$ cat src/rtl/fht_sequencer.sv
`default_nettype none
// ============================================================================
// Module   : fht_sequencer
// Brief    : Loads one frame of ADC samples into a 4-bank FHT RAM, starts the
//            transform, and streams the result back out in natural order.
// Revision : 1.0  initial release
// ============================================================================
module fht_sequencer #(
    parameter int D_BIT     = 22,
    parameter int A_BIT     = 8,
    parameter int ADC_WIDTH = 16,
    parameter int RD_LAT    = 2
) (
    input  logic                        iCLK,
    input  logic                        iRESET,
    input  logic                        iRUN,
    input  logic signed [ADC_WIDTH-1:0] iADC_DATA,
    input  logic                        iADC_VALID,
    output logic                        oADC_READY,
    output logic [3:0]                  oFHT_WE,
    output logic [D_BIT-1:0]            oFHT_DATA,
    output logic [A_BIT-1:0]            oFHT_ADDR_WR,
    output logic                        oFHT_START,
    input  logic                        iFHT_RDY,
    output logic [A_BIT-1:0]            oFHT_ADDR_RD,
    input  logic [D_BIT-1:0]            iFHT_Q_0,
    input  logic [D_BIT-1:0]            iFHT_Q_1,
    input  logic [D_BIT-1:0]            iFHT_Q_2,
    input  logic [D_BIT-1:0]            iFHT_Q_3,
    output logic [D_BIT-1:0]            oRES_DATA,
    output logic                        oRES_VALID,
    output logic                        oBUSY,
    output logic                        oDONE,
    output logic                        oOVF
);

    localparam int c_NB  = A_BIT + 2;
    localparam int c_PAD = D_BIT - ADC_WIDTH;

    typedef enum logic [2:0] {
        S_IDLE,
        S_LOAD,
        S_START,
        S_WAIT,
        S_READ_ADDR,
        S_READ_LAT,
        S_READ_OUT,
        S_DONE
    } state_t;

    state_t             r_state;
    state_t             w_state_nxt;
    logic [c_NB-1:0]    r_n;
    logic               r_last;
    logic               r_wait;
    logic [A_BIT-1:0]   r_row;
    logic [1:0]         r_lat;
    logic [1:0]         r_word;
    logic [D_BIT-1:0]   r_buf [4];
    logic [3:0]         r_we;
    logic [D_BIT-1:0]   r_wdata;
    logic [A_BIT-1:0]   r_waddr;
    logic               r_ovf;

    logic               w_ready;
    logic               w_accept;
    logic               w_lat_last;
    logic               w_row_last;
    logic               w_active;

    // r_last holds LOAD one extra cycle so the final registered write lands
    // before the start pulse; the ready line is dropped during that cycle.
    assign w_ready    = (r_state == S_LOAD) && !r_last;
    assign w_accept   = w_ready && iADC_VALID;
    assign w_lat_last = (r_lat == 2'(RD_LAT - 1));
    assign w_row_last = &r_row;
    assign w_active   = r_state inside {S_LOAD, S_START, S_WAIT,
                                        S_READ_ADDR, S_READ_LAT, S_READ_OUT};

    always_ff @(posedge iCLK or posedge iRESET) begin
        if (iRESET) begin
            r_state <= S_IDLE;
        end else begin
            r_state <= w_state_nxt;
        end
    end

    always_comb begin
        w_state_nxt = r_state;
        case (r_state)
            S_IDLE:      if (iRUN) w_state_nxt = S_LOAD;
            S_LOAD:      if (r_last) w_state_nxt = S_START;
            S_START:     w_state_nxt = S_WAIT;
            // The ready flag may still reflect the previous transform right
            // after start, so it is only honoured from the second WAIT cycle.
            S_WAIT:      if (r_wait && iFHT_RDY) w_state_nxt = S_READ_ADDR;
            S_READ_ADDR: w_state_nxt = S_READ_LAT;
            S_READ_LAT:  if (w_lat_last) w_state_nxt = S_READ_OUT;
            S_READ_OUT: begin
                if (r_word == 2'd3) begin
                    w_state_nxt = w_row_last ? S_DONE : S_READ_ADDR;
                end
            end
            S_DONE:      w_state_nxt = S_IDLE;
            default:     w_state_nxt = S_IDLE;
        endcase
    end

    always_ff @(posedge iCLK or posedge iRESET) begin
        if (iRESET) begin
            r_n     <= '0;
            r_last  <= 1'b0;
            r_wait  <= 1'b0;
            r_row   <= '0;
            r_lat   <= '0;
            r_word  <= '0;
            r_we    <= '0;
            r_wdata <= '0;
            r_waddr <= '0;
            r_ovf   <= 1'b0;
            for (int i = 0; i < 4; i++) begin
                r_buf[i] <= '0;
            end
        end else begin
            r_we   <= '0;
            r_wait <= (r_state == S_WAIT);

            if (r_state == S_IDLE && iRUN) begin
                r_ovf <= 1'b0;
            end else if (w_active && iADC_VALID && !w_ready) begin
                r_ovf <= 1'b1;
            end

            if (w_accept) begin
                r_we    <= 4'b0001 << r_n[1:0];
                r_wdata <= {iADC_DATA, {c_PAD{1'b0}}};
                r_waddr <= r_n[c_NB-1:2];
                r_n     <= r_n + 1'b1;
                if (&r_n) begin
                    r_last <= 1'b1;
                end
            end else if (r_state == S_LOAD && r_last) begin
                r_last <= 1'b0;
            end

            if (r_state == S_READ_LAT) begin
                r_lat <= w_lat_last ? 2'd0 : r_lat + 2'd1;
                if (w_lat_last) begin
                    r_buf[0] <= iFHT_Q_0;
                    r_buf[1] <= iFHT_Q_1;
                    r_buf[2] <= iFHT_Q_2;
                    r_buf[3] <= iFHT_Q_3;
                end
            end

            // Row counter wraps to zero after the final row.
            if (r_state == S_READ_OUT) begin
                r_word <= r_word + 2'd1;
                if (r_word == 2'd3) begin
                    r_row <= r_row + 1'b1;
                end
            end
        end
    end

    for (genvar i = 0; i < A_BIT; i++) begin : g_bitrev
        assign oFHT_ADDR_RD[i] = r_row[A_BIT-1-i];
    end

    assign oADC_READY   = w_ready;
    assign oFHT_WE      = r_we;
    assign oFHT_DATA    = r_wdata;
    assign oFHT_ADDR_WR = r_waddr;
    assign oFHT_START   = (r_state == S_START);
    assign oRES_VALID   = (r_state == S_READ_OUT);
    assign oRES_DATA    = (r_state == S_READ_OUT) ? r_buf[r_word] : '0;
    assign oBUSY        = (r_state != S_IDLE);
    assign oDONE        = (r_state == S_DONE);
    assign oOVF         = r_ovf;

endmodule
`default_nettype wire

$ cat config.mk
export PLATFORM = asap7
export DESIGN_NAME = fht_sequencer
export DESIGN_NICKNAME = d
export VERILOG_FILES = /design/src/rtl/fht_sequencer.sv
export SDC_FILE = /design/constraint.sdc
export NUM_CORES = 1
export LEC_CHECK = 0
export BUFFER_PORTS_ARGS = -buffer_cell BUFx4_ASAP7_75t_R
export CORE_MARGIN = 1
export CORE_UTILIZATION = 50
export CORNER = BC
export DETAILED_ROUTE_END_ITERATION = 8
export GPL_TIMING_DRIVEN = 0
export PLACE_DENSITY = 0.78
export SLEW_MARGIN = 20
export SYNTH_ARGS = -nofsm -noshare
export SYNTH_HDL_FRONTEND = slang
export SYNTH_SLANG_ARGS = --single-unit
$ cat constraint.sdc
# times in ps, capacitances in fF
create_clock -name iCLK -period 270 [get_ports iCLK]
set_input_delay 0 -clock iCLK [delete_from_list [all_inputs] [get_ports iCLK]]
set_output_delay 0 -clock iCLK [all_outputs]
set_load 10 [all_outputs]
[Yosys cells after proc, flatten, opt, wreduce, memory -nomap -nowiden]
Cells that the tools add are included.
Word-level totals
  flip-flop bits (word level): 144
  input port bits: 109
  output and inout bits: 70
  word-level logic and storage cells: 75
Operators by class
  $add $sub $neg: 4
  magnitude comparators: 1
  equal/unequal tests: 15
  shift-type cells: 1
  muxes and demuxes: 18
  bitwise logic cells: 1
  reduce and logical (&&, ||, !) cells: 20
Operators with widths (number)
  22-bit two-way mux: 3
  22-bit binary-select mux with 2-bit select: 1
  3-bit one-hot mux with 8 select lines: 1
  3-bit two-way mux: 5
  3-bit == test, second input constant: 4
  10-bit by 1-bit adder with 10-bit output, second input constant: 1
  10-bit AND reduction: 1
  8-bit by 1-bit adder with 8-bit output, second input constant: 1
  8-bit AND reduction: 1
  1-bit logical AND: 7
  3-bit by 2-bit == test with 1-bit output, second input constant: 2
  2-bit by 1-bit inequality test with 1-bit output, second input constant: 3
  2-bit inequality test, second input constant: 3
  2-bit AND reduction: 3
  6-bit nonzero test: 1
  1-bit two-way mux: 5
  5-bit AND reduction: 1
  2-bit by 1-bit adder with 2-bit output, second input constant: 2
  2-bit two-way mux: 2
  4-bit two-way mux: 1
  2-bit nonzero test: 2
  1-bit by 2-bit left shift with 4-bit output, first input constant: 1
  3-bit by 1-bit == test with 1-bit output, second input constant: 1
  3-bit >= comparator, second input constant: 1
  other kinds (6): 7

[Logic depth before layout (Yosys ltp)]
Gate-level depths: netlist (run 1).
  depth in word-level cells: 6
  depth in mapped cells: 8
  depth with buffers taken out: 5

[Worst setup path after synthesis (run 1)]
No wires, ideal clock.
  path type: register -> register
  start point: register r_n[0]
  end point: register r_n[9]
  data arrival time: 194.5 ps
  slack: 60.8 ps
  cell stages (with the launch flop): 6
  path buffers: 0
  cell sequence: DFFASRHQNx1 -> OR3x1 -> OR4x1 -> OR3x1 -> OR3x2 -> XOR2x2
Between the ends
  longest elaborated chain between the ends: 1
Ends and longest elaborated chain
  from (decl): line 53  | logic [c_NB-1:0] r_n;
  from (signal assigned): line 138  | r_n <= r_n + 1'b1;
  10-bit by 1-bit adder with 10-bit output: line 138
No other way between the ends.
A chain may end at the register's enable or synchronous reset.

[Final worst setup path (run 1)]
  start point: register r_word[0]
  end point: output oRES_DATA[13]
Between the ends
  longest elaborated chain between the ends: 5
Ends and longest elaborated chain
  from (decl): line 58  | logic [1:0] r_word;
  from (signal assigned): line 158  | r_word <= r_word + 2'd1;
  2-bit NOT with 3-bit output (implied by the code): line 176  | assign oRES_DATA = (r_state == S_READ_OUT) ? r_buf[r_word] : '0;
  22-bit binary-select mux with 2-bit select: line 176
  22-bit two-way mux (implied by the code) (2 in a row): line 176
  22-bit two-way mux: line 176
  to (decl): line 30  | output logic [D_BIT-1:0] oRES_DATA,
No other way between the ends. The select of a mux whose other input is x is not followed.

==> metrics.yaml, run 1 <==
outcome:
  outcome: "finished, final reports clean"
job:
  drv_cap: 0
power_and_ir_drop:
  p_leak_nw: 93.1
  power.share.clock_pct: 14.6
  switchingPower_w: 0.00203
  p_comb_share_pct: 55.6
  p_per_area_mw_per_mm2: 32300
  switching_share_pct: 37.4
  p_seq_share_pct: 29.7
  ir_worst_vdd_v: 0.0124
  internal_power_w: 0.00341
global_route:
  grt_pass1_wl_mm: 4.15
  grt_overflow: 0
  grtUsagem3_pct: 26.7
  grt_start_max_net_pins: 46
  grt_busiest_layer: "M3"
  grt_use_total_pct: 12.1
  grtUsagem2_pct: 25.5
  grt_pass1_vias: 8504
  grt_util_m4_pct: 4.18
die:
  core-area_sq_um: 207
  initial_core_util_pct: 50.8
  num_rows: 53
  chipHeight_um: 16.5
  die_area_sq_um: 272
  io_pins: 179
  die_x_um: 16.5
yosys:
  synth-warning-count: 1
  synthCells: 718
  synth_seq_area_share_pct: 51.9
  synth.distinct_cells: 30
  ys.flop_type: "DFFASRHQNx1"
  synthTopCellsByArea: "DFFASRHQNx1 52%, OA21x2 13%, NAND2x1 8.3%"
  synth_top_cell_area_share_pct: 51.9
  async_flop_share_pct: 100
  synthesis.area_sq_um: 105
  postSynthAreaPerCell_sq_um: 0.146
  synth-seq-cells: 144
  synth_top_area_cell: "DFFASRHQNx1"
timing:
  hold_viol_final: 0
  rsz0062_at_grt: "no"
  fin_crit_ps: 253
  slew_headroom_pct: 65.0
  setup_viol: 0
  worst_pin_slew_ps: 112
  fin_skew_ps: 3.48
  final.period_utilization_pct: 93.9
  hold-worst-slack_ps: 4.01
  fmax_mhz: 3950
  drv_slew: 0
setup_path:
  criticalPathCategory: "reg2out"
  slowest_delay_ps: 42
  crit_path_cell_trace: "BUFx2 > BUFx2 > NAND2x1 > OA211x2 > OA21x2 > BUFx4"
  startpoint_type: "flip-flop"
  cp_max_fo: 10
  cp_slowest_cell: "DFFASRHQNx1"
  arrival_ps: 253
  cp-end-kind: "primary output"
  crit_top_cell: "BUFx2"
  critPathRequiredTime_ps: 270
route:
  ant_nets: 0
  vias_per_cell: 6.36
  drt_iter0_drc: 241
  wire_per_inst_um: 2.00
  vias: 10100
  drt_wl_total_mm: 3.18
  drt_pass1_iterations: 4
  drcViolationCount: 0
final_layout:
  layout-drive-gt1-share_pct: 60.8
  final_util_pct: 81.4
  mostFrequentLayoutCells: "464 x BUFx2, 173 x BUFx4, 144 x DFFASRHQNx1, 144 x TIEHIx1, 138 x OA21x2"
  synthToLayoutAreaGrowth_pct: 60.3
  final_common_cell: "BUFx2"
  multi_input_area_sq_um: 41.9
  seqCellArea_sq_um: 54.6
  nFillCells: 859
  nNetsFinal: 1581
  antenna_cells: 0
place:
  dpl.hpwl_mm: 1.86
  gp_routability_congestion: 0.569
  portBuffers: 172
clock_tree:
  tritoncts: "done"
  cts_buffer_depth: 2
  cts.reportedPaths.clkPinSlew_ps: 11
  numCtsBuffers: 17
  cts.repair.resized: 0
  clock_sinks: 144
  cts_htree_levels: 4
  clock_latency_ps: 62
  postCtsSetupBuffers: 0
  cts-root-buf: "BUFx4"
min_path:
  hold_path.class: "in2reg"
==> logic make-up after synthesis <==
| logic type | Yosys count | synth area share, % |
|---|---|---|
| buffers and inverters | 151 | 8.09 |
| AND/OR/NAND/NOR | 167 | 14.2 |
| flip-flops | 144 | 51.9 |
| other | 2 | 0.0832 |
| AO/OA/AOI/OAI | 237 | 23.1 |
| XOR/XNOR | 17 | 2.62 |
==> layer usage <==
metal | vias up | wire [um]
M1 | 3693 | -
M3 | 896 | 1730
M4 | 164 | 414
M6 | 0 | 0
M5 | 0 | 147
M2 | 5366 | 890
M7 | - | 0
==> worst paths after layout <==
path                             from            end  slack (ps)  cells past startpoint
min in group asynchronous      iRESET      r_buf[34]           9                      7
hold reg to reg              r_row[4]       r_row[4]          47                      2
max in group asynchronous      iRESET      r_buf[56]         205                      8
setup reg to reg           r_state[2]      r_buf[66]          33                      8
setup / recovery            r_word[0]  oRES_DATA[13]          17                      6
hold / removal             iADC_VALID         r_last           4                      6
==> repair_timing <==
| action | CTS | global route |
|---|---|---|
| endpoints found under the setup margin | 0 | 0 |
| endpoints found under the hold margin | 217 | 111 |
| hold buffers | 236 | 176 |
==> registers in the layout (all words and copies together), names as in the netlist <==
signal,flops
r_buf,88
oFHT_DATA,16
r_n,10
oFHT_ADDR_WR,8
r_row,8
oFHT_WE,4
r_state,3
r_lat,2
r_word,2
oOVF,1
r_last,1
r_wait,1
==> power groups by stage <==
stage / registers, W / clock network (W) / logic [W]
after detailed placement: 0.00162 / 0 / 0.00250
after CTS: 0.00161 / 0.000797 / 0.00284
after global placement: 0.00163 / 0 / 0.00248
final: 0.00162 / 0.000796 / 0.00303
after floorplan: 0.00161 / 0 / 0.00206
after global routing: 0.00163 / 0.000821 / 0.00311
==> cell type report <==
type | count | area share, %
clock inverter | 9 | 0.640
buffer | 56 | 2.56
tie | 150 | 3.89
inverter | 95 | 2.50
multi-input combinational | 421 | 24.9
timing repair buffer | 587 | 28.8
sequential | 144 | 32.4
tap | 106 | 1.83
clock buffer | 22 | 2.50
==> synthesized netlist by cell type (2+ instances only) <==
cell type,count
NAND2x1,100
XOR2x2,6
OA21x2,138
AND3x1,5
XNOR2x2,9
AND4x1,3
BUFx6f,2
XNOR2x1,2
OR3x1,9
INVx1,94
OR4x1,6
AO21x1,48
OA211x2,45
AND2x2,8
OAI21x1,2
DFFASRHQNx1,144
BUFx3,3
BUFx2,50
NOR2x1,12
AOI21x1,2
OR2x2,19
OR5x1,3
==> critical path, delay by kind of cell (launching register included) <==
family | cells | cell delay, ps
buffers and inverters | 3 | 84
AO/OA/AOI/OAI | 2 | 47
flip-flops | 1 | 42
AND/OR/NAND/NOR | 1 | 11
==> through the flow <==
stage	instance area [sq um]	TNS, ps	worst slack (ps)	power [W]	instances
finish	169	0	16.6	0.00544	1590
detailed placement	133	0	51.3	0.00413	1147
floorplan	112	0	0.776	0.00367	866
CTS	156	0	18.6	0.00524	1414
global route	169	0	7.69	0.00556	1590
global placement	132	-10548	-78.5	0.00411	1144
(Power assumes the default switching activity.)
==> inputs of run 2 (changes only) <==
--- a/config.mk
+++ b/config.mk
@@ -12,6 +12,7 @@
 export DETAILED_ROUTE_END_ITERATION = 8
 export GPL_TIMING_DRIVEN = 0
 export PLACE_DENSITY = 0.78
+export REMOVE_ABC_BUFFERS = 1
 export SLEW_MARGIN = 20
 export SYNTH_ARGS = -nofsm -noshare
 export SYNTH_HDL_FRONTEND = slang
==> run 2 against run 1 <==
Critical path type unchanged. Total power increased by 0.24%. Routed wire length is 7.6% lower. Fmax down 3.2%. Critical path depth up 1. Global-route usage fell by 0.84 points. Non-clock buffer count fell by 24. Hold slack worse by 0.21 ps. Sequential share of layout area is 0.35 points lower.
==> metrics.yaml, run 2 (synthesis gave the netlist of run 1 again) <==
setup_path:
  crit_path_cell_trace: "BUFx10 > BUFx10 > BUFx10 > NAND2x1 > OA211x2 > OA21x2 > BUFx4"
  worst_r2r_path_depth: 5  # -3
  cp-end-kind: "primary output"
  ff2ff_setup_slack_ps: 10  # -23 ps
  cp_slowest_cell: "DFFASRHQNx1"
  slowest_delay_ps: 46  # +4 ps
  startpoint_type: "flip-flop"
  timing.rr.start: "r_state[2]"
  arrival_ps: 262  # +8 ps
  cp_max_fo: 17  # +7
  r2r-end: "r_n[9]"
  criticalPathCategory: "reg2out"
  crit_top_cell: "BUFx10"
  critPathRequiredTime_ps: 270  # about the same
place:
  portBuffers: 172  # unchanged
  gp_routability_congestion: 0.543  # -4.6%
  dp.cells: 1104  # -3.7%
  dpl.hpwl_mm: 1.52  # -18%
  pre_cts_slack_ps: -20.7  # -72.0 ps
timing:
  fin_crit_ps: 262  # +8.30 ps
  worst_pin_slew_ps: 119  # +7.31 ps
  fin_skew_ps: 5.12  # +1.64 ps
  drv_slew: 0  # unchanged
  final.period_utilization_pct: 96.9  # +3.1 points
  setup_viol: 0  # unchanged
  fmax_mhz: 3820  # -3.2%
  hold_viol_final: 0  # unchanged
  layout_setup_ws_ps: 8.30  # -8.30 ps
  slew_headroom_pct: 62.7  # -2.3 points
final_layout:
  final_common_cell: "BUFx2"
  regMostFlops: "r_buf"
  layout-drive-gt1-share_pct: 60.6  # -0.21 points
  antenna_cells: 0  # unchanged
  synthToLayoutAreaGrowth_pct: 62.1
  mostFrequentLayoutCells: "421 x BUFx2, 173 x BUFx4, 144 x DFFASRHQNx1, 144 x TIEHIx1, 138 x OA21x2"
  largest_reg_flops: 88  # unchanged
  nNetsFinal: 1557  # -1.5%
  final_cells: 1567  # -1.4%
power_and_ir_drop:
  p_leak_nw: 95.8  # +2.9%
  p_per_area_mw_per_mm2: 32000  # -0.84%
  ir_worst_vdd_v: 0.0109  # -12%
die:
  io_pins: 179  # unchanged
  num_rows: 53  # unchanged
  chipHeight_um: 16.5  # unchanged
  core-area_sq_um: 207  # unchanged
  die_x_um: 16.5  # unchanged
  initial_core_util_pct: 50.8  # unchanged
  die_area_sq_um: 272  # unchanged
global_route:
  grt_use_total_pct: 11.3  # -0.84 points
  grt_start_max_net_pins: 46  # unchanged
  grt_overflow: 0  # unchanged
  grt_pass1_vias: 8380  # -1.5%
  grt_pass1_wl_mm: 3.95  # -5.0%
route:
  drt_iter0_drc: 195  # -19%
  ant_nets: 0  # unchanged
  vias: 9676  # -4.4%
  drcViolationCount: 0  # unchanged
  drt_wl_total_mm: 2.94  # -7.6%
  vias_per_cell: 6.17  # -3.0%
  drt_pass1_iterations: 4  # unchanged
  wire_per_inst_um: 1.87  # -6.3%
clock_tree:
  cts.reportedPaths.clkPinSlew_ps: 15  # +3 ps
  numCtsBuffers: 17  # unchanged
  clock_sinks: 144  # unchanged
  cts-root-buf: "BUFx4"
  tritoncts: "done"
  clock_latency_ps: 64  # +2 ps
  cts_htree_levels: 4  # unchanged
  cts_buffer_depth: 2  # unchanged
job:
  drv_cap: 0  # unchanged
min_path:
  hold_path.class: "in2reg"
  hold-path-endpoint: "r_buf[5]"
  holdPathStages: 6  # unchanged
  hold_start: "iFHT_Q_3[5]"
outcome:
  outcome: "finished, final reports clean"
[run 2: changes by cell type in the layout (fill, tap and decap cells not counted), moves of 2 or more]
cell | previous run | this run
BUFx2 | 464 | 421
BUFx10 | 16 | 23
BUFx3 | 3 | 8
BUFx16f | 3 | 7
CKINVDCx6p67 | 0 | 3
CKINVDCx5p33 | 1 | 3
INVx4 | 4 | 2
[run 2: worst max path at each step]
stage               start             to
3_3_place_gp   r_state[2]      r_buf[82]
2_1_floorplan  r_state[2]       r_buf[0]
4_1_cts        r_state[0]      r_buf[58]
6_report        r_word[0]  oRES_DATA[19]
5_1_grt         r_word[0]  oRES_DATA[19]
3_5_place_dp    r_word[1]  oRES_DATA[14]
[run 2: cell type report]
class	count	area, sq um
clock buffers	17	3.37
multi-input cells	421	42.1
inverters	95	4.23
fillers	756	36.7
tie cells	150	6.56
flip-flops and latches	144	54.6
clock inverters	15	3.09
well taps	106	3.09
repair buffers	619	53.3
[run 2: what timing repair did]
item                       in CTS  in global routing
pin swaps                       1                  0
setup endpoints to repair     104                 78
resized for setup               4                  1
hold endpoints to repair      209                107
hold buffers                  230                191
setup buffers                   5                  5
[run 2: power by group]
part / switching [W] / internal [W]
clock: 0.000394 / 0.000397
sequential: 0.000250 / 0.00137
combinational: 0.00140 / 0.00164
[run 2: routing by layer]
layer	wire (um)	global-route usage (%)
M2	832	23.4
M3	1620	24.1
M4	301	3.37
M5	186	4.62
M6	0	0
M7	0	0
[run 2: worst max-delay path, delay by kind of cell, from the launching register on]
family / cells / cell delay (ps)
DFF: 1 / 46
buffers and inverters: 4 / 90
and+or+nand+nor: 1 / 8
AOI/OAI and AO/OA: 2 / 44
[run 2: stage by stage]
step           area (sq um)  hold WS (ps)  setup TNS (ps)  total power [W]  util, %
2_1_floorplan           107         -4.54          -28909          0.00368        -
3_3_place_gp            128          13.6          -54280          0.00408     61.8
3_5_place_dp            132          13.7            -745          0.00410     63.8
4_1_cts                 156         -43.1               0          0.00522     75.3
5_1_grt                 170          1.04          -0.829          0.00560     82.3
6_report                170          3.80               0          0.00545     82.3
==> inputs of run 3 (changes only) <==
--- a/config.mk
+++ b/config.mk
@@ -12,6 +12,7 @@
 export DETAILED_ROUTE_END_ITERATION = 8
 export GPL_TIMING_DRIVEN = 0
 export PLACE_DENSITY = 0.78
+export RECOVER_POWER = 50
 export REMOVE_ABC_BUFFERS = 1
 export SLEW_MARGIN = 20
 export SYNTH_ARGS = -nofsm -noshare
==> run 3 against run 2 <==
Setup slack better by 1.1 ps. Via count up 0.12%. Clock skew about the same. Final cell count unchanged. Largest power group unchanged.
==> metrics.yaml, run 3 (synthesis gave the netlist of run 1 again) <==
outcome:
  outcome: "finished, final reports clean"
power_and_ir_drop:
  p_leak_nw: 94.3  # -1.6%
  p_per_area_mw_per_mm2: 32100  # +0.17%
  ir_worst_vdd_v: 0.0109  # -0.14%
setup_path:
  cp_slowest_cell: "DFFASRHQNx1"
  timing.rr.start: "r_state[2]"
  arrival_ps: 261  # about the same
  slowest_delay_ps: 46  # about the same
  cp-end-kind: "primary output"
  ff2ff_setup_slack_ps: 10  # about the same
  critPathRequiredTime_ps: 270  # about the same
  worst_r2r_path_depth: 5  # unchanged
  crit_path_cell_trace: "BUFx10 > BUFx10 > BUFx10 > NAND2x1 > OA211x2 > OA21x2 > BUFx4"
  cp_max_fo: 17  # unchanged
  startpoint_type: "flip-flop"
  crit_top_cell: "BUFx10"
  criticalPathCategory: "reg2out"
  r2r-end: "r_n[9]"
route:
  drt_pass1_iterations: 4  # unchanged
  wire_per_inst_um: 1.88  # +0.27%
  ant_nets: 0  # unchanged
  vias_per_cell: 6.18  # +0.12%
  drcViolationCount: 0  # unchanged
  drt_wl_total_mm: 2.94  # +0.27%
  vias: 9688  # +0.12%
  drt_iter0_drc: 209  # +7.2%
die:
  num_rows: 53  # unchanged
  initial_core_util_pct: 50.8  # unchanged
  die_area_sq_um: 272  # unchanged
  core-area_sq_um: 207  # unchanged
  chipHeight_um: 16.5  # unchanged
  io_pins: 179  # unchanged
  die_x_um: 16.5  # unchanged
timing:
  fin_skew_ps: 5.10  # -0.0186 ps
  layout_setup_ws_ps: 9.43  # +1.13 ps
  fin_crit_ps: 261  # -1.13 ps
  worst_pin_slew_ps: 192  # +72.3 ps
  final.period_utilization_pct: 96.5  # -0.42 points
  fmax_mhz: 3840  # +0.43%
  hold_viol_final: 0  # unchanged
  drv_slew: 0  # unchanged
  slew_headroom_pct: 40.1  # -23 points
  setup_viol: 0  # unchanged
final_layout:
  regMostFlops: "r_buf"
  final_common_cell: "BUFx2"
  largest_reg_flops: 88  # unchanged
  nNetsFinal: 1557  # unchanged
  mostFrequentLayoutCells: "440 x BUFx2, 157 x BUFx4, 144 x DFFASRHQNx1, 144 x TIEHIx1, 138 x OA21x2"
  synthToLayoutAreaGrowth_pct: 60.9
  final_util_pct: 81.7  # -0.60 points
  layout-drive-gt1-share_pct: 60.5  # -0.068 points
  antenna_cells: 0  # unchanged
global_route:
  grt_pass1_vias: 8380  # unchanged
  grt_pass1_wl_mm: 3.95  # unchanged
  grt_start_max_net_pins: 46  # unchanged
  grt_overflow: 0  # unchanged
  grt_use_total_pct: 11.3  # unchanged
min_path:
  hold_start: "iFHT_Q_3[5]"
  holdPathStages: 6  # unchanged
  hold_path.class: "in2reg"
  hold-path-endpoint: "r_buf[5]"
clock_tree:
  clock_latency_ps: 64  # about the same
  cts.reportedPaths.clkPinSlew_ps: 15  # about the same
  cts_htree_levels: 4  # unchanged
  clock_sinks: 144  # unchanged
  cts_buffer_depth: 2  # unchanged
  cts-root-buf: "BUFx4"
  tritoncts: "done"
  numCtsBuffers: 17  # unchanged
place:
  portBuffers: 172  # unchanged
  pre_cts_slack_ps: -20.7  # unchanged
  dpl.hpwl_mm: 1.52  # unchanged
  gp_routability_congestion: 0.543  # unchanged
job:
  drv_cap: 0  # unchanged
## run 3: cell count changes in the layout (fill, tap and decap cells not counted)
cell     delta
BUFx2      +19
BUFx4      -16
BUFx16f     -3
INVx1       +1
INVx3       -1
## run 3: worst max path at each step
stage | cells after the start | end | start | slack (ps)
2_1_floorplan | 4 | r_buf[0] | r_state[2] | -303
4_1_cts | 7 | r_buf[58] | r_state[0] | 3
6_report | 7 | oRES_DATA[19] | r_word[0] | 9
3_3_place_gp | 4 | r_buf[82] | r_state[2] | -451
5_1_grt | 7 | oRES_DATA[19] | r_word[0] | -0.8
3_5_place_dp | 4 | oRES_DATA[14] | r_word[1] | -21
## run 3: power breakdown
group | switching, W | internal [W]
sequential | 0.000251 | 0.00137
clock | 0.000393 | 0.000397
combinational | 0.00140 | 0.00161
## run 3: repair_timing
action | 4_1_cts | 5_1_grt
gates resized for setup | 4 | 1
setup buffers | 5 | 5
hold buffers | 230 | 191
setup endpoints to repair | 104 | 78
endpoints found under the hold margin | 209 | 107
pin swaps | 1 | 0
## run 3: metal layers
layer	vias up	GRT usage, %	part of all wire (%)	routed length [um]
M3	711	24.1	55	1630
M7	-	0	0	0
M5	0	4.62	6.3	184
M6	0	0	0	0
M1	3646	-	-	-
M2	5160	23.4	28	828
M4	171	3.37	10	304
## run 3: area by class of cell
cell class	instances	area [sq um]
Sequential cell	144	54.6
Timing Repair Buffer	619	52.1
Multi-Input combinational cell	421	42.1
Fill cell	780	38.0
Tie cell	150	6.56
Inverter	95	4.20
Clock buffer	17	3.37
Clock inverter	15	3.09
Tap cell	106	3.09
## run 3: critical path, delay by kind of cell (launching register included)
| kind | cells | cell delay, ps |
|---|---|---|
| flip-flops | 1 | 46 |
| buffers and inverters | 4 | 91 |
| AO/OA/AOI/OAI | 2 | 44 |
| AND/OR/NAND/NOR | 1 | 8 |
## run 3: stage by stage
| stage | std cells | area, sq um | power (W) | setup TNS, ps | hold slack, ps |
|---|---|---|---|---|---|
| final | 1567 | 169 | 0.00542 | 0 | 3.85 |
| after global routing | 1567 | 169 | 0.00557 | -0.829 | 1.04 |
| after CTS | 1371 | 156 | 0.00522 | 0 | -43.1 |
| after detailed placement | 1104 | 132 | 0.00410 | -745 | 13.7 |
| after global placement | 1088 | 128 | 0.00408 | -54280 | 13.6 |
| after floorplan | 810 | 107 | 0.00368 | -28909 | -4.54 |
